File: config.mk
export PLATFORM = ihp-sg13g2
export DESIGN_NAME = dmem_arbiter
export DESIGN_NICKNAME = d
export VERILOG_FILES = /design/src/rtl/dmem_pkg.sv /design/src/rtl/dmem_lane_fmt.sv /design/src/rtl/dmem_arbiter.sv
export SDC_FILE = /design/constraint.sdc
export NUM_CORES = 1
export LEC_CHECK = 0
export ABC_CLOCK_PERIOD_IN_PS = 2600
export BUFFER_PORTS_ARGS = -buffer_cell sg13g2_buf_2
export CAP_MARGIN = 20
export CORE_MARGIN = 24
export CORE_UTILIZATION = 48
export DETAILED_ROUTE_END_ITERATION = 12
export MAX_ROUTING_LAYER = Metal4
export PLACE_DENSITY = 0.82
export SKIP_LAST_GASP = 1
export SLEW_MARGIN = 25
export SYNTH_ARGS = -nofsm -noshare
export SYNTH_HDL_FRONTEND = slang
export SYNTH_SLANG_ARGS = --single-unit
File: constraint.sdc
create_clock -name clk -period 2.6 [get_ports clk]
set_clock_uncertainty 0.1 [all_clocks]
set_input_delay 0.78 -clock clk [delete_from_list [all_inputs] [get_ports clk]]
set_output_delay 0.78 -clock clk [all_outputs]
set_load 0.02 [all_outputs]
File: src/rtl/dmem_pkg.sv
// dmem_pkg: shared types and constants for the data-memory arbiter.
//   arb_state_t : per-access FSM states
//   grant_t     : which requester owns the current access
//   F3_*        : RV32 load/store func3 width codes
//   LANES       : byte lanes in one 32-bit RAM word
`timescale 1ns/1ps
package dmem_pkg;

  typedef enum logic [1:0] {IDLE, ISSUE, WAIT, DONE} arb_state_t;
  typedef enum logic {GNT_CORE, GNT_LDR} grant_t;

  localparam logic [2:0] F3_B  = 3'b000;
  localparam logic [2:0] F3_H  = 3'b001;
  localparam logic [2:0] F3_W  = 3'b010;
  localparam logic [2:0] F3_BU = 3'b100;
  localparam logic [2:0] F3_HU = 3'b101;

  localparam int LANES = 4;

endpackage

File: src/rtl/dmem_lane_fmt.sv
// dmem_lane_fmt: combinational byte-lane formatter for one RAM word.
// Ports:
//   func3      in  : RV32 load/store width code
//   is_write   in  : 1 = store, 0 = load (BU/HU codes only mean something for loads)
//   addr_lo    in  : byte offset within the word
//   wdata      in  : LSB-aligned store data
//   rdata      in  : raw RAM word
//   we         out : byte write enables for a store
//   wdata_sh   out : store data replicated onto every lane
//   rdata_ext  out : selected load data, sign- or zero-extended
//   misaligned out : halfword at odd address or word not on a word boundary
// Unknown func3 codes fall through to full-word behaviour; a misaligned
// halfword/word is force-aligned by simply ignoring the low address bits.
`timescale 1ns/1ps
module dmem_lane_fmt
  import dmem_pkg::*;
(
  input  logic [2:0]       func3,
  input  logic             is_write,
  input  logic [1:0]       addr_lo,
  input  logic [31:0]      wdata,
  input  logic [31:0]      rdata,
  output logic [LANES-1:0] we,
  output logic [31:0]      wdata_sh,
  output logic [31:0]      rdata_ext,
  output logic             misaligned
);

  logic       is_byte;
  logic       is_half;
  logic [7:0] rd_byte;
  logic [15:0] rd_half;

  // Decode the access width, then build lane enables, replicated store
  // data and the extended load value for that width.
  always_comb begin
    is_byte    = (func3 == F3_B) || (!is_write && func3 == F3_BU);
    is_half    = (func3 == F3_H) || (!is_write && func3 == F3_HU);
    rd_byte    = rdata[8*addr_lo +: 8];
    rd_half    = addr_lo[1] ? rdata[31:16] : rdata[15:0];
    we         = 4'b1111;
    wdata_sh   = wdata;
    rdata_ext  = rdata;
    misaligned = 1'b0;
    if (is_byte) begin
      we        = 4'b0001 << addr_lo;
      wdata_sh  = {4{wdata[7:0]}};
      rdata_ext = func3[2] ? {24'h0, rd_byte} : {{24{rd_byte[7]}}, rd_byte};
    end else if (is_half) begin
      we         = addr_lo[1] ? 4'b1100 : 4'b0011;
      wdata_sh   = {2{wdata[15:0]}};
      rdata_ext  = func3[2] ? {16'h0, rd_half} : {{16{rd_half[15]}}, rd_half};
      misaligned = addr_lo[0];
    end else begin
      misaligned = |addr_lo;
    end
  end

endmodule

File: src/rtl/dmem_arbiter.sv
// dmem_arbiter: shares one single-port fixed-latency data RAM between the
// core MEM stage and a word-wide loader port, with round-robin arbitration.
// Ports:
//   clk, rstN                     : clock, asynchronous active-low reset
//   core_read/core_write          : core request levels, held until core_ready
//   core_func3/addr/wdata         : core access width, byte address, store data
//   core_rdata/core_ready         : formatted load data and completion pulse
//   core_err                      : misalignment trap pulse (optional build)
//   ldr_valid/write/addr/wdata    : loader word request
//   ldr_rdata/ldr_ready           : loader read data and completion pulse
//   mem_en/we/addr/wdata/rdata    : RAM macro interface
// Optional feature: define DMEM_MISALIGN_TRAP_EN to add core_err and reject
// misaligned halfword/word core accesses instead of force-aligning them.
`timescale 1ns/1ps
module dmem_arbiter
  import dmem_pkg::*;
#(
  parameter int ADDR_WIDTH  = 12,
  parameter int DATA_WIDTH  = 32,
  parameter int MEM_LATENCY = 1
) (
  input  logic                  clk,
  input  logic                  rstN,
  input  logic                  core_read,
  input  logic                  core_write,
  input  logic [2:0]            core_func3,
  input  logic [31:0]           core_addr,
  input  logic [DATA_WIDTH-1:0] core_wdata,
  output logic [DATA_WIDTH-1:0] core_rdata,
  output logic                  core_ready,
`ifdef DMEM_MISALIGN_TRAP_EN
  output logic                  core_err,
`endif
  input  logic                  ldr_valid,
  input  logic                  ldr_write,
  input  logic [ADDR_WIDTH-1:0] ldr_addr,
  input  logic [DATA_WIDTH-1:0] ldr_wdata,
  output logic [DATA_WIDTH-1:0] ldr_rdata,
  output logic                  ldr_ready,
  output logic                  mem_en,
  output logic [LANES-1:0]      mem_we,
  output logic [ADDR_WIDTH-1:0] mem_addr,
  output logic [DATA_WIDTH-1:0] mem_wdata,
  input  logic [DATA_WIDTH-1:0] mem_rdata
);

`ifdef DMEM_MISALIGN_TRAP_EN
  localparam logic TRAP_EN = 1'b1;
`else
  localparam logic TRAP_EN = 1'b0;
`endif

  localparam logic [2:0] CNT_INIT = 3'(MEM_LATENCY - 1);

  arb_state_t state;
  grant_t     last_grant;
  grant_t     gnt;
  logic       wr_q;
  logic [2:0] func3_q;
  logic [1:0] lo_q;
  logic [2:0] cnt;
  logic       trap_q;
  logic       err_pulse;

  logic       core_req;
  logic       pick_core;
  logic [2:0] f_func3;
  logic       f_wr;
  logic [1:0] f_lo;
  logic [31:0] f_wdata;
  logic [LANES-1:0] f_we;
  logic [31:0] f_wdata_sh;
  logic [31:0] f_rdata_ext;
  logic       f_misaligned;

  // Byte address bits above the RAM's reach are ignored by design.
  logic unused_addr_bits;
  assign unused_addr_bits = ^core_addr[31:ADDR_WIDTH+2];

`ifdef DMEM_MISALIGN_TRAP_EN
  assign core_err = err_pulse;
`else
  logic unused_err;
  assign unused_err = err_pulse;
`endif

  // Round-robin: a lone requester wins; on a tie the side that did not
  // win last time goes first (core wins the first tie after reset).
  assign core_req  = core_read | core_write;
  assign pick_core = core_req && (!ldr_valid || last_grant == GNT_LDR);

  // The formatter sees the candidate request while idle (to build the
  // store lanes registered into ISSUE) and the latched access afterwards
  // (to extract the load data). Loader traffic is always an aligned word.
  always_comb begin
    f_func3 = func3_q;
    f_wr    = wr_q;
    f_lo    = lo_q;
    f_wdata = '0;
    if (state == IDLE) begin
      if (pick_core) begin
        f_func3 = core_func3;
        f_wr    = core_write;
        f_lo    = core_addr[1:0];
        f_wdata = core_wdata;
      end else begin
        f_func3 = F3_W;
        f_wr    = ldr_write;
        f_lo    = 2'b00;
        f_wdata = ldr_wdata;
      end
    end
  end

  dmem_lane_fmt u_fmt (
    .func3      (f_func3),
    .is_write   (f_wr),
    .addr_lo    (f_lo),
    .wdata      (f_wdata),
    .rdata      (mem_rdata),
    .we         (f_we),
    .wdata_sh   (f_wdata_sh),
    .rdata_ext  (f_rdata_ext),
    .misaligned (f_misaligned)
  );

  // Per-access FSM. Every output is a register: mem_en/mem_we are set on
  // entry to ISSUE so they are high for exactly the ISSUE cycle, and the
  // ready pulses are set on entry to DONE so they are high during DONE.
  always_ff @(posedge clk or negedge rstN) begin
    if (!rstN) begin
      state      <= IDLE;
      last_grant <= GNT_LDR;
      gnt        <= GNT_CORE;
      wr_q       <= 1'b0;
      func3_q    <= '0;
      lo_q       <= '0;
      cnt        <= '0;
      trap_q     <= 1'b0;
      err_pulse  <= 1'b0;
      core_rdata <= '0;
      core_ready <= 1'b0;
      ldr_rdata  <= '0;
      ldr_ready  <= 1'b0;
      mem_en     <= 1'b0;
      mem_we     <= '0;
      mem_addr   <= '0;
      mem_wdata  <= '0;
    end else begin
      mem_en     <= 1'b0;
      mem_we     <= '0;
      core_ready <= 1'b0;
      ldr_ready  <= 1'b0;
      err_pulse  <= 1'b0;
      case (state)
        IDLE: begin
          if (core_req || ldr_valid) begin
            gnt       <= pick_core ? GNT_CORE : GNT_LDR;
            wr_q      <= f_wr;
            func3_q   <= f_func3;
            lo_q      <= f_lo;
            mem_addr  <= pick_core ? core_addr[ADDR_WIDTH+1:2] : ldr_addr;
            mem_wdata <= f_wdata_sh;
            trap_q    <= f_misaligned & TRAP_EN;
            if (!(f_misaligned & TRAP_EN)) begin
              mem_en <= 1'b1;
              if (f_wr) mem_we <= f_we;
            end
            state <= ISSUE;
          end
        end
        ISSUE: begin
          if (trap_q) begin
            core_ready <= 1'b1;
            err_pulse  <= 1'b1;
            core_rdata <= '0;
            state      <= DONE;
          end else if (wr_q) begin
            core_ready <= (gnt == GNT_CORE);
            ldr_ready  <= (gnt == GNT_LDR);
            state      <= DONE;
          end else begin
            cnt   <= CNT_INIT;
            state <= WAIT;
          end
        end
        WAIT: begin
          if (cnt == 3'd0) begin
            if (gnt == GNT_CORE) begin
              core_rdata <= f_rdata_ext;
              core_ready <= 1'b1;
            end else begin
              ldr_rdata <= f_rdata_ext;
              ldr_ready <= 1'b1;
            end
            state <= DONE;
          end else begin
            cnt <= cnt - 3'd1;
          end
        end
        DONE: begin
          last_grant <= gnt;
          state      <= IDLE;
        end
        default: state <= IDLE;
      endcase
    end
  end

endmodule

File: ihp-sg13g2_excerpts/config.mk
# Excerpt of ihp-sg13g2/config.mk
# A value set with ?= is a default, which the design's own settings replace.
export DONT_USE_CELLS += \
sg13g2_lgcp_1 \
sg13g2_sighold \
sg13g2_slgcp_1 \
sg13g2_dfrbp_2
export IO_PLACER_V ?= Metal2
export IO_PLACER_H ?= Metal3
export CORE_MARGIN ?= 17.5
export PLACE_DENSITY ?= 0.65
export MIN_ROUTING_LAYER    ?= Metal2
export MAX_ROUTING_LAYER    ?= Metal5
File: ihp-sg13g2_excerpts/tech.lef
# Excerpt of ihp-sg13g2/lef/sg13g2_tech.lef
LAYER Metal2
  TYPE ROUTING ;
  DIRECTION VERTICAL ;
  PITCH 0.48 ;
  WIDTH 0.20 ;
END Metal2
LAYER Metal3
  TYPE ROUTING ;
  DIRECTION HORIZONTAL ;
  PITCH 0.42 ;
  WIDTH 0.20 ;
END Metal3
LAYER Metal4
  TYPE ROUTING ;
  DIRECTION VERTICAL ;
  PITCH 0.48 ;
  WIDTH 0.20 ;
END Metal4
LAYER Metal5
  TYPE ROUTING ;
  DIRECTION HORIZONTAL ;
  PITCH 0.42 ;
  WIDTH 0.20 ;
END Metal5
# Excerpt of ihp-sg13g2/lef/sg13g2_stdcell.lef
SITE CoreSite
  CLASS CORE ;
  SIZE 0.48 BY 3.78 ;
END CoreSite
File: ihp-sg13g2_excerpts/setRC.tcl
# Excerpt of ihp-sg13g2/setRC.tcl
# kohm/um and pF/um, for estimates until the routed wires are extracted.
set_layer_rc -layer Metal2 -resistance 2.53519E-03 -capacitance 1.69121E-04
set_layer_rc -layer Metal3 -resistance 1.54329E-03 -capacitance 1.82832E-04
set_layer_rc -layer Metal4 -resistance 6.31424E-04 -capacitance 1.66454E-04
set_layer_rc -layer Metal5 -resistance 6.84051E-04 -capacitance 8.57431E-05
set_wire_rc -signal -resistance 2.07259E-03 -capacitance 1.73072E-04
set_wire_rc -clock -resistance 2.48603E-03 -capacitance 1.44812E-04
File: ihp-sg13g2_excerpts/cells.lib
/* Excerpt of the cell library that the flow read, with its values unchanged. Cells: for some kinds
   of gate, the type with the most total area after synthesis (run 1). Some cells of the worst setup
   path after synthesis (run 1) are included. Some of that path's arcs have their delay table, with
   only the index points near the path's slews and loads. Of an arc's conditions, only those that
   set its delay on the path are kept. Other cells, attributes and tables are omitted. */
/* ihp-sg13g2/lib/sg13g2_stdcell_typ_1p20V_25C.lib */
library (sg13g2_stdcell_typ_1p20V_25C) {
  delay_model : table_lookup;
  capacitive_load_unit (1,pf);
  leakage_power_unit : "1pW";
  time_unit : "1ns";
  voltage_unit : "1V";
  nom_temperature : 25;
  nom_voltage : 1.2;
  operating_conditions (sg13g2_stdcell_typ_1p20V_25C) {
    process : 1;
    temperature : 25;
    voltage : 1.2;
  }
  lu_table_template (TIMING_DELAY_7x7ds1) {
    variable_1 : input_net_transition;
    variable_2 : total_output_net_capacitance;
  }
  cell (sg13g2_a21oi_2) {
    area : 14.5152;
    pin (Y) {
      direction : "output";
      function : "!((A1*A2)+B1)";
      timing () {
        related_pin : "A1";
        timing_sense : negative_unate;
        timing_type : combinational;
        cell_rise (TIMING_DELAY_7x7ds1) {
          index_1 ("0.0186, 0.0966");
          index_2 ("0.001, 0.0468, 0.078");
          values ( \
            "0.0426892, 0.17852, 0.269002", \
            "0.0672979, 0.210893, 0.301835" \
          );
        }
      }
    }
    pin (A1) {
      direction : "input";
      capacitance : 0.00581304;
    }
    pin (A2) {
      direction : "input";
      capacitance : 0.00608028;
    }
    pin (B1) {
      direction : "input";
      capacitance : 0.00564011;
    }
  }
  cell (sg13g2_a22oi_1) {
    area : 10.8486;
    cell_leakage_power : 138.865;
    pin (Y) {
      direction : "output";
      function : "!((A1*A2)+(B1*B2))";
    }
    pin (A1) {
      direction : "input";
      capacitance : 0.00310361;
    }
    pin (A2) {
      direction : "input";
      capacitance : 0.00309569;
    }
    pin (B1) {
      direction : "input";
      capacitance : 0.00303787;
    }
    pin (B2) {
      direction : "input";
      capacitance : 0.00301539;
    }
  }
  cell (sg13g2_and4_1) {
    area : 14.5152;
    pin (X) {
      direction : "output";
      function : "(A*B*C*D)";
      timing () {
        related_pin : "C";
        timing_sense : positive_unate;
        timing_type : combinational;
        cell_fall (TIMING_DELAY_7x7ds1) {
          index_1 ("0.0186, 0.0966");
          index_2 ("0.001, 0.0234");
          values ( \
            "0.072987, 0.131599", \
            "0.111721, 0.171103" \
          );
        }
      }
    }
    pin (A) {
      direction : "input";
      capacitance : 0.00236977;
    }
    pin (B) {
      direction : "input";
      capacitance : 0.00249579;
    }
    pin (C) {
      direction : "input";
      capacitance : 0.00249119;
    }
    pin (D) {
      direction : "input";
      capacitance : 0.00249915;
    }
  }
  cell (sg13g2_buf_1) {
    area : 7.2576;
    pin (X) {
      direction : "output";
      function : "A";
      timing () {
        related_pin : "A";
        timing_sense : positive_unate;
        timing_type : combinational;
        cell_fall (TIMING_DELAY_7x7ds1) {
          index_1 ("0.0186, 0.0966");
          index_2 ("0.001, 0.0234");
          values ( \
            "0.0526983, 0.107891", \
            "0.0854813, 0.142136" \
          );
        }
      }
    }
    pin (A) {
      direction : "input";
      capacitance : 0.00226339;
    }
  }
  cell (sg13g2_buf_4) {
    area : 14.5152;
    pin (X) {
      direction : "output";
      function : "A";
      timing () {
        related_pin : "A";
        timing_sense : positive_unate;
        timing_type : combinational;
        cell_rise (TIMING_DELAY_7x7ds1) {
          index_1 ("0.0186, 0.0966");
          index_2 ("0.001, 0.0936");
          values ( \
            "0.0708627, 0.146472", \
            "0.112562, 0.189354" \
          );
        }
      }
    }
    pin (A) {
      direction : "input";
      capacitance : 0.00370215;
    }
  }
  cell (sg13g2_dfrbpq_1) {
    area : 48.9888;
    cell_leakage_power : 510.516;
    pin (Q) {
      direction : "output";
      function : "IQ";
    }
    pin (CLK) {
      direction : "input";
      capacitance : 0.00276968;
    }
    pin (D) {
      direction : "input";
      capacitance : 0.00141962;
    }
    pin (RESET_B) {
      direction : "input";
      capacitance : 0.00508666;
    }
    ff (IQ,IQN) {
      clear : "RESET_B'";
      clocked_on : "CLK";
      next_state : "D";
    }
  }
  cell (sg13g2_mux2_1) {
    area : 18.144;
    cell_leakage_power : 246.339;
    pin (X) {
      direction : "output";
      function : "(!S*A0)+(S*A1)";
    }
    pin (A0) {
      direction : "input";
      capacitance : 0.00278055;
    }
    pin (A1) {
      direction : "input";
      capacitance : 0.00288461;
    }
    pin (S) {
      direction : "input";
      capacitance : 0.00505031;
    }
  }
  cell (sg13g2_mux4_1) {
    area : 38.1024;
    pin (X) {
      direction : "output";
      function : "(A0*(!S0*!S1))+(A1*(S0*!S1))+(A2*(!S0*S1))+(A3*(S0*S1))";
      timing () {
        related_pin : "S0";
        timing_sense : negative_unate;
        timing_type : combinational;
        when : "(A2 * !A3 * S1)";
        cell_fall (TIMING_DELAY_7x7ds1) {
          index_1 ("0.0186, 0.0966");
          index_2 ("0.001, 0.0234");
          values ( \
            "0.194835, 0.275779", \
            "0.234428, 0.315231" \
          );
        }
      }
    }
    pin (A0) {
      direction : "input";
      capacitance : 0.0027824;
    }
    pin (A1) {
      direction : "input";
      capacitance : 0.00275974;
    }
    pin (A2) {
      direction : "input";
      capacitance : 0.00278105;
    }
    pin (A3) {
      direction : "input";
      capacitance : 0.00284281;
    }
    pin (S0) {
      direction : "input";
      capacitance : 0.00824878;
    }
    pin (S1) {
      direction : "input";
      capacitance : 0.00501805;
    }
  }
  cell (sg13g2_nor2_1) {
    area : 7.2576;
    pin (Y) {
      direction : "output";
      function : "!(A+B)";
      timing () {
        related_pin : "A";
        timing_sense : negative_unate;
        timing_type : combinational;
        cell_rise (TIMING_DELAY_7x7ds1) {
          index_1 ("0.0186, 0.0966");
          index_2 ("0.001, 0.0234");
          values ( \
            "0.0419479, 0.172917", \
            "0.0656106, 0.20404" \
          );
        }
      }
    }
    pin (A) {
      direction : "input";
      capacitance : 0.00304068;
    }
    pin (B) {
      direction : "input";
      capacitance : 0.00291906;
    }
  }
  cell (sg13g2_or2_1) {
    area : 9.072;
    pin (X) {
      direction : "output";
      function : "(A+B)";
      timing () {
        related_pin : "A";
        timing_sense : positive_unate;
        timing_type : combinational;
        cell_fall (TIMING_DELAY_7x7ds1) {
          index_1 ("0.0186, 0.0966");
          index_2 ("0.001, 0.0234, 0.039");
          values ( \
            "0.0927283, 0.157376, 0.193404", \
            "0.122088, 0.187558, 0.223618" \
          );
        }
      }
    }
    pin (A) {
      direction : "input";
      capacitance : 0.00246875;
    }
    pin (B) {
      direction : "input";
      capacitance : 0.00229712;
    }
  }
}
# Yosys cells after proc, flatten, opt, wreduce, memory -nomap -nowiden
# Cells that the tools add are included.
[classes] n_eq_ne=11 mux=42 n_reduce_logical=18 add_sub_neg=1 n_shift=2 bitwise_logic=3
[ops] op="$mux W32" n=10
[ops] op="$shiftx A32 B6 Y8" n=1
[ops] op="$mux W4" n=6
[ops] op="$mux W16" n=1
[ops] op="$mux W1" n=12
[ops] op="$mux W12" n=1
[ops] op="$mux W3" n=4
[ops] op="$mux W2" n=4
[ops] op="$ne A2 B2 Y1 const B" n=4
[ops] op="$pmux W2 S4" n=1
[ops] op="$eq A3 B3 Y1 const B" n=2
[ops] op="$logic_not A3 Y1" n=2
[ops] op="$pmux W3 S2" n=1
[ops] op="$reduce_and A3 Y1" n=2
[ops] op="$eq A2 B2 Y1 const B" n=2
[ops] op="$logic_or A1 B1 Y1" n=4
[ops] op="$pmux W1 S2" n=2
[ops] op="$reduce_and A2 Y1" n=2
[ops] op="$reduce_and A4 Y1" n=1
[ops] op="$shl A1 B2 Y4 const A" n=1
[ops] op="$eq A3 B1 Y1 const B" n=1
[ops] op="$logic_and A1 B1 Y1" n=3
[ops] op="$sub A3 B1 Y3 const B" n=1
[ops] op="$eq A2 B1 Y1 const B" n=1
[ops] op="6 further kinds" n=8
[word_totals] regBits=128 out_inout_bits=115 in_bits=149 elab_cells=92

# Logic depth before layout (Yosys ltp)
# Gate-level depths: netlist (run 1).
[depth] ltp_word=13 ltp_mapped=11 mapped_depth_nobuf=6

# Hierarchy
# A second synthesis (run 1) with hierarchy kept.
[hier_totals] hier_cells=646 hier_area_um2=12725.7
[by_module_without_submodules] module="dmem_arbiter" area_each_um2=10467.1 cells_each=446 instances=1
[by_module_without_submodules] module="dmem_lane_fmt" area_each_um2=2258.6 cells_each=200 instances=1

# Worst setup path before layout (run 1)
# No wires, ideal clock.
[synth_path] kind="input-to-reg" startpoint="input core_write" endpoint="register core_rdata[10]" cell_stages=9 n_path_buf=3 path_slack_ns=0.497 arrival_time_ns=1.874 setup_ns=0.129 path_cell_list="or2_1 buf_1 and4_1 nor2_1 buf_4 mux4_1 a21oi_2 buf_8 a22oi_1"
[synth_between] elab_chain_len=12 word_cells_on_any_way=26
[synth_rtl] item="start, declared" line="dmem_arbiter.sv:25" source="input logic core_write,"
[synth_rtl] item="parallel branches: the longest is 8 deep, another holds $shiftx A32 B6 Y8"
[synth_rtl] item="$mux W32 *" line="dmem_lane_fmt.sv:45" source="if (is_byte) begin"
[synth_rtl] item="$mux W32 *" line="dmem_arbiter.sv:189" source="if (gnt == GNT_CORE) begin"
[synth_rtl] item="$mux W32 *" line="dmem_arbiter.sv:188" source="if (cnt == 3'd0) begin"
[synth_rtl] item="$mux W32 *"
[synth_rtl] item="end signal, assigned" line="dmem_arbiter.sv:190" source="core_rdata <= f_rdata_ext;"
[synth_rtl] item="end, declared" line="dmem_arbiter.sv:29" source="output logic [DATA_WIDTH-1:0] core_rdata,"
# Mark *: on every way between the ends. The select of a mux whose other input is x is not followed.
# A chain may end at the register's enable or synchronous reset.

# Worst setup path after layout (run 1)
[layout_path] startpoint="input ldr_valid" endpoint="register ldr_rdata[12]"
[layout_between] elab_chain_len=10 word_cells_on_any_way=24
[layout_rtl] item="start, declared" line="dmem_arbiter.sv:34" source="input logic ldr_valid,"
[layout_rtl] item="$logic_not A1 Y1 *" line="dmem_arbiter.sv:90" source="assign pick_core = core_req && (!ldr_valid || last_grant == GNT_LDR);"
[layout_rtl] item="$logic_or A1 B1 Y1 *" line="dmem_arbiter.sv:90"
[layout_rtl] item="$logic_and A1 B1 Y1 *" line="dmem_arbiter.sv:90"
[layout_rtl] item="parallel branches: the longest is 6 deep, another holds $shiftx A32 B6 Y8"
[layout_rtl] item="$mux W32 *" line="dmem_lane_fmt.sv:45"
[layout_rtl] item="end signal, assigned" line="dmem_arbiter.sv:193" source="ldr_rdata <= f_rdata_ext;"
[layout_rtl] item="end, declared" line="dmem_arbiter.sv:38" source="output logic [DATA_WIDTH-1:0] ldr_rdata,"
# Mark *: on every way between the ends.

# Cells and area after synthesis (run 1), for the excerpt's cell types
[synth_cells_by_type] lib_cell="dfrbpq_1" n=128 area_um2=6270.6
[synth_cells_by_type] lib_cell="mux2_1" n=73 area_um2=1324.5
[synth_cells_by_type] lib_cell="a22oi_1" n=77 area_um2=835.3
[synth_cells_by_type] lib_cell="mux4_1" n=8 area_um2=304.8
[synth_cells_by_type] lib_cell="nor2_1" n=32 area_um2=232.2
[synth_cells_by_type] lib_cell="buf_1" n=26 area_um2=188.7
[synth_cells_by_type] lib_cell="or2_1" n=11 area_um2=99.8
[synth_cells_by_type] lib_cell="a21oi_2" n=3 area_um2=43.5
[synth_cells_by_type] lib_cell="and4_1" n=2 area_um2=29.0
[synth_cells_by_type] lib_cell="buf_4" n=2 area_um2=29.0
[synth_cells_by_type] lib_cell="other types (22)" n=271 area_um2=2471.2
[synth_cells_by_type] lib_cell="total" n=633 area_um2=11828.8

# Cell delays on the worst setup path before layout (run 1)
# No wires, ideal clock.
[synth_path_start] kind="input-to-reg" port_arrival_ns=0.7800
[synth_path_arcs] lib_cell="or2_1" pins="A -> X" edge_in_out="fall -> fall" input_slew_ns=0.0000 fanout=1 output_load_pF=0.0022 arc_delay_ns=0.0893
[synth_path_arcs] lib_cell="buf_1" pins="A -> X" edge_in_out="fall -> fall" input_slew_ns=0.0255 fanout=7 output_load_pF=0.0187 arc_delay_ns=0.0994
[synth_path_arcs] lib_cell="and4_1" pins="C -> X" edge_in_out="fall -> fall" input_slew_ns=0.0662 fanout=3 output_load_pF=0.0089 arc_delay_ns=0.1175
[synth_path_arcs] lib_cell="nor2_1" pins="A -> Y" edge_in_out="fall -> rise" input_slew_ns=0.0428 fanout=1 output_load_pF=0.0039 arc_delay_ns=0.0663
[synth_path_arcs] lib_cell="buf_4" pins="A -> X" edge_in_out="rise -> rise" input_slew_ns=0.0527 fanout=10 output_load_pF=0.0519 arc_delay_ns=0.1310
[synth_path_arcs] lib_cell="mux4_1" pins="S0 -> X" edge_in_out="rise -> fall" input_slew_ns=0.0683 fanout=3 output_load_pF=0.0147 arc_delay_ns=0.2695
[synth_path_arcs] lib_cell="a21oi_2" pins="A1 -> Y" edge_in_out="fall -> rise" input_slew_ns=0.0742 fanout=6 output_load_pF=0.0301 arc_delay_ns=0.1501
[synth_path_arcs] lib_cell="buf_8" pins="A -> X" edge_in_out="rise -> rise" input_slew_ns=0.1532 fanout=10 output_load_pF=0.0318 arc_delay_ns=0.1241
[synth_path_arcs] lib_cell="a22oi_1" pins="B1 -> Y" edge_in_out="rise -> fall" input_slew_ns=0.0353 fanout=1 output_load_pF=0.0014 arc_delay_ns=0.0466
[synth_capture] arrival_time_ns=1.8738 required_time_ns=2.3710 path_slack_ns=0.4971

==> out/summary.md, run 1 <==
The total overflow left after global routing is 0. The tools report the number of tapcells as 0. Summed over all nets, the half-perimeter wirelength after detailed placement is 26500 um. Maximum number of pins on one net before global-route repair: 17.

The largest individual stage delay along the critical path comes from the cell sg13g2_a221oi_1. The number of warnings issued by yosys was 1. The tightest hold path in the finished design has a slack of 0.190 ns. In this run the number of cells on the critical path is 10. The tool flagged a number of max-cap violations equal to 0. The via-per-instance ratio is 6.32, and the area taken by flip-flops and latches is 0.00627 mm^2.

Power comes to 10600 uW. Global routing used 14.0% of the available tracks. The tools report the number of hold violations in the final report as 0. Setup slack on the worst reg-to-reg path comes out at 0.59 ns. The worst register-to-register path ends at ldr_rdata[12]. The run gives 6046 as the via count of the first global-routing pass. Cells with a size suffix above 1 make up 32.1% of the layout. The run gives 0 as the number of antenna violations at the first check in global routing. The type of the tightest min-delay check was flip-flop to flip-flop. Setup violations remaining at the end of the flow were counted as 0.

The last weighted congestion value of the routability-driven placer is 0.694, and the required time at the worst-slack endpoint is 2.73 ns. The area added between synthesis and finish came out at 32.4%. The run gives 0.0420 mm^2 as the die area.

For the fill cell total of the finished layout, the log shows 1114. After clock tree synthesis, the flow added hold-fix buffers numbering 0. At the pin with the least slew margin, the transition time is 0.363 ns. After clock tree synthesis, the clock-pin slew on the worst setup and hold paths is 0.02 ns. Counting stages on the worst path, the most repeated cell is sg13g2_buf_1. Element type at the critical path start: an input port. No sink is reached through more buffers than the 3 on the longest clock path. The clock tree root buffer cell was sg13g2_buf_8. STA classifies the critical path endpoint as a flip-flop. The number of antenna diodes in the final layout is 0.

The number of different library cells used by synthesis comes to 32. At the later pin of the worst-skew pair, clock insertion delay measures 0.37 ns. The average instance area after synthesis is 18.7 um^2.

Based on the critical path, the design can be clocked at up to 467 MHz. Summing all placed instances gives a cell area of 0.0142 mm^2. For this run, design rule violations remaining after detail routing come to 0.

The run gives 5 as the maximum level of the CTS H-tree. The run finished, with violations left. The run gives 1113 as the final layout net count.

The ratio of total power to cell area came out at 679 mW/mm^2. The library cell used most frequently in the layout, excluding fill and tap cells, is sg13g2_buf_2. The run gives 49 as the number of clock buffers inserted by TritonCTS. Counting every sink on the clock net gives 128. After the first detailed-routing iteration, the DRC count stood at 467. Synthesis handed over a netlist of 633 instances. The logs give 0.0118 mm^2 for the post-synthesis cell area and 0.0157 mm^2 for the cell area after layout. The signal on the critical path passes through buf_2, nand2_1, buf_1, nand4_1, a221oi_1, buf_1, buf_1, nor3_2, a22oi_1, a22oi_1. For this run, the leading register cell type out of synthesis is sg13g2_dfrbpq_1. The sequential share of the synthesized area came out at 53.0%. The wire length per cell is 33.9 um. Setup repair after global routing left no endpoint under its margin. The first detailed-routing pass ran for 5 iterations. The worst reg-to-reg path cell count is 9. Of the available clock period, the critical path in the final layout requires 82.4%. In this run the worst setup path terminates at ldr_rdata[12]. For the leakage power total, the log shows 0.638 uW. The tools report the placement row count as 40. Flip-flop and latch count after synthesis: 128. Largest stage delay on the critical path: 0.30 ns.

The worst setup path is of the input port to flip-flop kind. In this run the post-CTS setup repair buffer count came out at 0. Number of input and output port buffers inserted: 245. The x dimension of the die works out to 205 um. Adding up every negative setup slack in the final design gives 0 ns. The worst-case vdd ir drop came out at 20.9 mV. Top cell family by delay on the critical path: compound AO/OA/AOI/OAI gates. The number of max-fanout violations in the final report was 1; the minimum clock period was 2.14 ns.

Tracing the worst setup path back leads to its startpoint at ldr_valid. In the final routing, the length of wire on Metal2 measures 18000 um. The checks that failed: max-fanout violations. The tools report the number of primary I/O pins as 264. The startpoint identified for the worst register-to-register timing path is state[0]. For the final count of pins violating max slew, the log shows 0. The sum of Metal4 wire segment lengths after detailed routing is 1750 um.

TritonCTS built the clock tree. Gates resized during post-CTS repair numbered 0. The top fanout value on the critical path works out to 8. Summing all multi-input logic gate instances after layout gives 0.00450 mm^2. Leaving out fill and tap cells, the most frequent cells in the layout are sg13g2_buf_2, sg13g2_dfrbpq_1, sg13g2_inv_1. At the worst endpoint, the arrival time is 2.27 ns. The tools report the effective utilization at floorplan as 49.9%. The worst slew slack as a fraction of its limit is 85.5%.

The total buffers and inverters traversed by the critical path was 4; the remaining number of nets flagged by the antenna check after routing was 0. Via count of the routed design: 6080. The logs give 46800 um for the wire length of the first global-routing pass and 0.0237 mm^2 for the core box area.

The wire length reported by the detailed router was 32700 um; the Metal3 wire length was 12900 um. The die is 205 um tall. The tools report the number of nets in the synthesized netlist as 782.
## layer usage
layer / vias to the layer above / GRT usage, % / part of all wire [%]
Metal5: - / - / 0
Metal4: 0 / 0.556 / 5.4
Metal3: 245 / 14.6 / 39
Metal2: 2816 / 26.7 / 55
Metal1: 3019 / - / -
## logic make-up (layout without fill, tap and decap cells)
family / Yosys count / in the layout / synth area share, %
AO/OA/AOI/OAI: 173 / 173 / 15.1
XOR/XNOR: 1 / 1 / 0.123
multiplexers: 81 / 81 / 13.8
buffers and inverters: 135 / 464 / 8.94
AND/OR/NAND/NOR: 115 / 115 / 9.03
flip-flops: 128 / 128 / 53.0
## metrics by stage
step	setup WS, ns	utilization (%)	cells
2_1_floorplan	0.497	-	633
3_3_place_gp	0.126	59.7	913
3_5_place_dp	0.111	59.7	913
4_1_cts	0.492	66.0	962
5_1_grt	0.324	66.0	962
6_report	0.458	66.0	962
## power by group
| part | internal [uW] | switching, uW |
|---|---|---|
| clock network | 1820 | 735 |
| logic | 1600 | 2200 |
| registers | 3970 | 311 |
| total | 7390 | 3240 |
## state kept, by name, indices dropped and copies added (netlist names), 3 cells and up
signal / flops
mem_we: 4
core_rdata: 32
func3_q: 3
ldr_rdata: 32
cnt: 3
mem_wdata: 32
mem_addr: 12
## tightest hold or removal path: cells and delay by family, from the launching register on
kind / cells / cell delay [ns]
buffers and inverters: 1 / 0.03
DFF: 1 / 0.17
AOI/OAI and AO/OA: 1 / 0.05
## synthesized netlist by cell type (11+ instances only)
library cell       n  area [um^2]
sg13g2_buf_1      26          189
sg13g2_nor2_1     32          232
sg13g2_dfrbpq_1  128         6270
sg13g2_a22oi_1    77          835
sg13g2_mux2_1     73         1320
sg13g2_and2_1     13          118
sg13g2_nor4_1     17          185
sg13g2_a21oi_1    65          590
sg13g2_or2_1      11         99.8
sg13g2_inv_1      82          446
sg13g2_nand2_1    13         94.3
sg13g2_buf_2      15          136
sg13g2_o21ai_1    15          136
## worst min path at each step
stage / start / end / slack [ns] / depth (start not counted)
3_5_place_dp: mem_wdata[26] / mem_wdata[26] / 0.19 / 2
6_report: ldr_rdata[31] / ldr_rdata[31] / 0.19 / 2
2_1_floorplan: last_grant / last_grant / 0.17 / 2
4_1_cts: mem_wdata[26] / mem_wdata[26] / 0.20 / 2
3_3_place_gp: mem_wdata[15] / mem_wdata[15] / 0.19 / 2
5_1_grt: core_rdata[16] / core_rdata[16] / 0.20 / 2
## final cells by class
cell class | instances | share of cell area [%]
repair buffers | 333 | 18.8
inverters | 82 | 2.85
multi-input cells | 370 | 28.8
flip-flops and latches | 128 | 40.0
clock buffers | 49 | 9.60
(Power assumes the default switching activity.)
==> run 2: changes to the inputs <==
--- a/config.mk
+++ b/config.mk
@@ -5,11 +5,11 @@
 export SDC_FILE = /design/constraint.sdc
 export NUM_CORES = 1
 export LEC_CHECK = 0
-export ABC_CLOCK_PERIOD_IN_PS = 2600
+export ABC_CLOCK_PERIOD_IN_PS = 1700
 export BUFFER_PORTS_ARGS = -buffer_cell sg13g2_buf_2
 export CAP_MARGIN = 20
 export CORE_MARGIN = 24
-export CORE_UTILIZATION = 48
+export CORE_UTILIZATION = 46
 export DETAILED_ROUTE_END_ITERATION = 12
 export MAX_ROUTING_LAYER = Metal4
 export PLACE_DENSITY = 0.82
==> constraint.sdc (replaced) <==
create_clock -name clk -period 1.7 [get_ports clk]
set_clock_uncertainty 0.1 [all_clocks]
set_input_delay 0.51 -clock clk [delete_from_list [all_inputs] [get_ports clk]]
set_output_delay 0.51 -clock clk [all_outputs]
set_load 0.02 [all_outputs]
==> out/summary.md, run 2 (synthesized netlist as in run 1, its figures left out) <==
In the layout the commonest cells are sg13g2_buf_2, sg13g2_dfrbpq_1, sg13g2_buf_1. The wire length per cell was 33.4 um (-1.7%); the leakage power total was 0.675 uW (+5.7%). The global-route congestion overflow total was 0 (unchanged); the number of antenna cells inserted was 0 (unchanged).

The overall power is 17200 uW (+62%). The setup path with the least slack is of type flip-flop to flip-flop. The tools report the share of the core filled with cells in the final layout as 67.1% (+1.1 points). Setup repair after global routing could not meet its margin everywhere. The net switching power of the design is 5240 uW (+62%), and the worst slew slack as a fraction of its limit is 84.5% (-0.96 points). The die area was 0.0434 mm^2 (+3.3%); the worst-margin pin slew was 0.388 ns (+0.0241 ns).

TritonCTS built the clock tree. The run gives 6565 (+8.6%) as the via count of the first global-routing pass. The share of total power in combinational logic is 38.9% (+3.2 points).

The run gives 41 (+2.5%) as the placement row count. Of the available clock period, the critical path in the final layout requires 96.3%. The number of clock buffers inserted by TritonCTS is 49 (unchanged), and the residual DRC count is 0 (unchanged). The top fanout value on the critical path is 8 (unchanged), and the x dimension of the die is 208 um (+1.6%). For the count of endpoints failing setup in the final report, the log shows 0 (unchanged). The pre-CTS setup slack came out at -0.492 ns (-0.603 ns).

The flow ran to the end, but the final reports show violations. The tools report the number of max-fanout violations in the final report as 1 (unchanged). The wire length of the first global-routing pass was 49000 um (+4.7%); the clock slew at the register clock pins of the worst setup and hold paths was 0.02 ns (about the same). For the total internal power, the log shows 11900 uW (+62%). The clock tree root buffer cell was sg13g2_buf_8.

The switching fraction of total power works out to 30.5% (about the same). Commonest non-fill, non-tap cell in the layout: sg13g2_buf_2. The run gives 128 (unchanged) as the CTS sink count. The remaining number of nets flagged by the antenna check after routing is 0 (unchanged), and the required time at the worst-slack endpoint is 1.85 ns (-0.88 ns). The Metal3 wire length is 15400 um (+19%), and the clock latency on the worst-skew pair is 0.37 ns (about the same). The wire length reported by the detailed router was 34500 um (+5.6%). The checks that failed: max-fanout violations.

The effective utilization at floorplan is 47.6% (-2.2 points). Cell occurring most often along the worst timing path: sg13g2_buf_2. The slowest stage of the critical path is the sg13g2_mux4_1 cell.

For the detailed router's first-iteration violation count, the log shows 571 (+22%). The die extent in y was 208 um (+1.6%); the worst hold-check slack was 0.195 ns (+0.00406 ns). Worst path setup slack after routing: 0.0622 ns (-0.396 ns).

Static timing analysis puts the maximum clock frequency at 611 MHz. The final count of pins violating max slew was 0 (unchanged). The worst-case vdd ir drop was 12.7 mV (-39%).

From synthesis to final layout, the design area changed by 40.9%. The maximum number of pins on one net before global-route repair was 17 (unchanged). The number of tapcells came out at 0 (unchanged). The number of hold buffers added after cts was 0 (unchanged). The worst path arrival time is 1.78 ns (-0.49 ns), and the clock network power share is 22.7% (-1.3 points). Maximum level of the CTS H-tree: 5 (unchanged). The via-per-instance ratio was 6.23 (-1.4%); the final layout net count was 1185 (+6.5%).

The core box area was 0.0248 mm^2 (+4.7%); the number of hold violations in the final report was 0 (unchanged). The proportion of layout cells with a drive suffix above 1 is 36.8% (+4.7 points), and the minimum clock period is 1.64 ns. The number of input and output port buffers inserted works out to 245 (unchanged). The largest stage delay on the critical path is 0.28 ns (-0.02 ns).

The worst setup path is captured at a flip-flop. For the sum of Metal4 wire segment lengths after detailed routing, the log shows 2220 um (+27%). Traced cell by cell, the critical path runs through or2_2, buf_8, and2_2, nor2_2, mux4_1, buf_2, a221oi_1, buf_2, a21oi_2. The share of power burned in registers came out at 38.4% (-1.8 points).

The largest buffer count on any clock path is 3 (unchanged), and the number of antenna violations at the first check in global routing is 0 (unchanged). The via count of the routed design is 6446 (+6.0%). The worst setup path is launched from a flip-flop. The tools report the last weighted congestion value of the routability-driven placer as 0.758 (+9.2%). The half-perimeter wire length after placement came out at 27300 um (+3.1%).

The largest registers in the layout are core_rdata (32), ldr_rdata (32), mem_wdata (32). The tools report the detailed-routing iteration count for the pre-antenna-repair pass as 4 (-1). The number of cells after detailed placement was 971 (+6.4%). The ratio of total power to cell area was 1030 mW/mm^2 (+52%); the count of max-cap constraint violations was 0 (unchanged). The number of primary I/O pins came out at 264 (unchanged).

For the routed length on Metal2, the log shows 16900 um (-6.1%). The post-layout instance count excluding filler cells is 1034 (+7.5%), and the global routing usage summed across all routing layers is 14.3% (+0.23 points). The min-delay analysis places its worst path in the category flip-flop to flip-flop.
run 2: cell count changes in the layout (fill, tap and decap cells not counted), moves of 5 or more:
cell / delta
sg13g2_a21oi_1: -5
sg13g2_buf_1: +14
sg13g2_buf_2: +33
sg13g2_buf_4: +8
sg13g2_buf_8: +15
sg13g2_a21oi_2: +5
run 2: area by class of cell:
class,count,area (um^2)
sequential,128,6280
multi-input combinational,370,4550
clock buffer,49,1500
timing repair buffer,405,3900
fill,1095,8170
inverter,82,446
run 2: path summary, 6_finish.rpt:
| kind | startpoint | endpoint | slack (ns) | depth (start not counted) |
|---|---|---|---|---|
| min in group asynchronous | rstN | core_rdata[20] | 0.40 | 2 |
| min | ldr_rdata[17] | ldr_rdata[17] | 0.19 | 2 |
| max in group asynchronous | rstN | mem_wdata[1] | 0.66 | 3 |
| max reg2reg | state[1] | ldr_rdata[7] | 0.06 | 9 |
| min reg2reg | ldr_rdata[17] | ldr_rdata[17] | 0.19 | 2 |
| max | state[1] | ldr_rdata[7] | 0.06 | 9 |
run 2: critical path, delay by kind of cell (launching register included):
family | cells | cell delay, ns
buffers and inverters | 3 | 0.35
and+or+nand+nor | 3 | 0.39
muxes | 1 | 0.28
AOI/OAI and AO/OA | 2 | 0.21
DFF | 1 | 0.19
run 2: timing repair:
action                                 CTS  global route
setup buffers                            2            14
pin swaps                                1            24
endpoints found under the hold margin    0             0
setup endpoints to repair               22            80
gates resized for setup                  3            37
run 2: per-stage QoR:
step / setup TNS (ns) / instance area [um^2]
final: 0 / 16700
after global routing: -0.755 / 16700
after CTS: 0 / 16400
after detailed placement: -27.23 / 14800
after global placement: -20.55 / 14800
after floorplan: -2.64 / 11900
run 2: routing by layer:
layer / share of wire, % / GRT usage, % / vias to the layer above
Metal1: - / - / 3159
Metal2: 49 / 24.8 / 2975
Metal3: 45 / 16.5 / 312
Metal4: 6.4 / 0.873 / 0
Metal5: 0 / - / -
run 2: power by group through the flow:
stage	clock [uW]	sequential [uW]	combinational (uW)
floorplan	0	7220	3250
global placement	0	6540	6100
detailed placement	0	6580	6290
CTS	3930	6590	6350
global route	4080	6710	7190
finish	3910	6600	6680
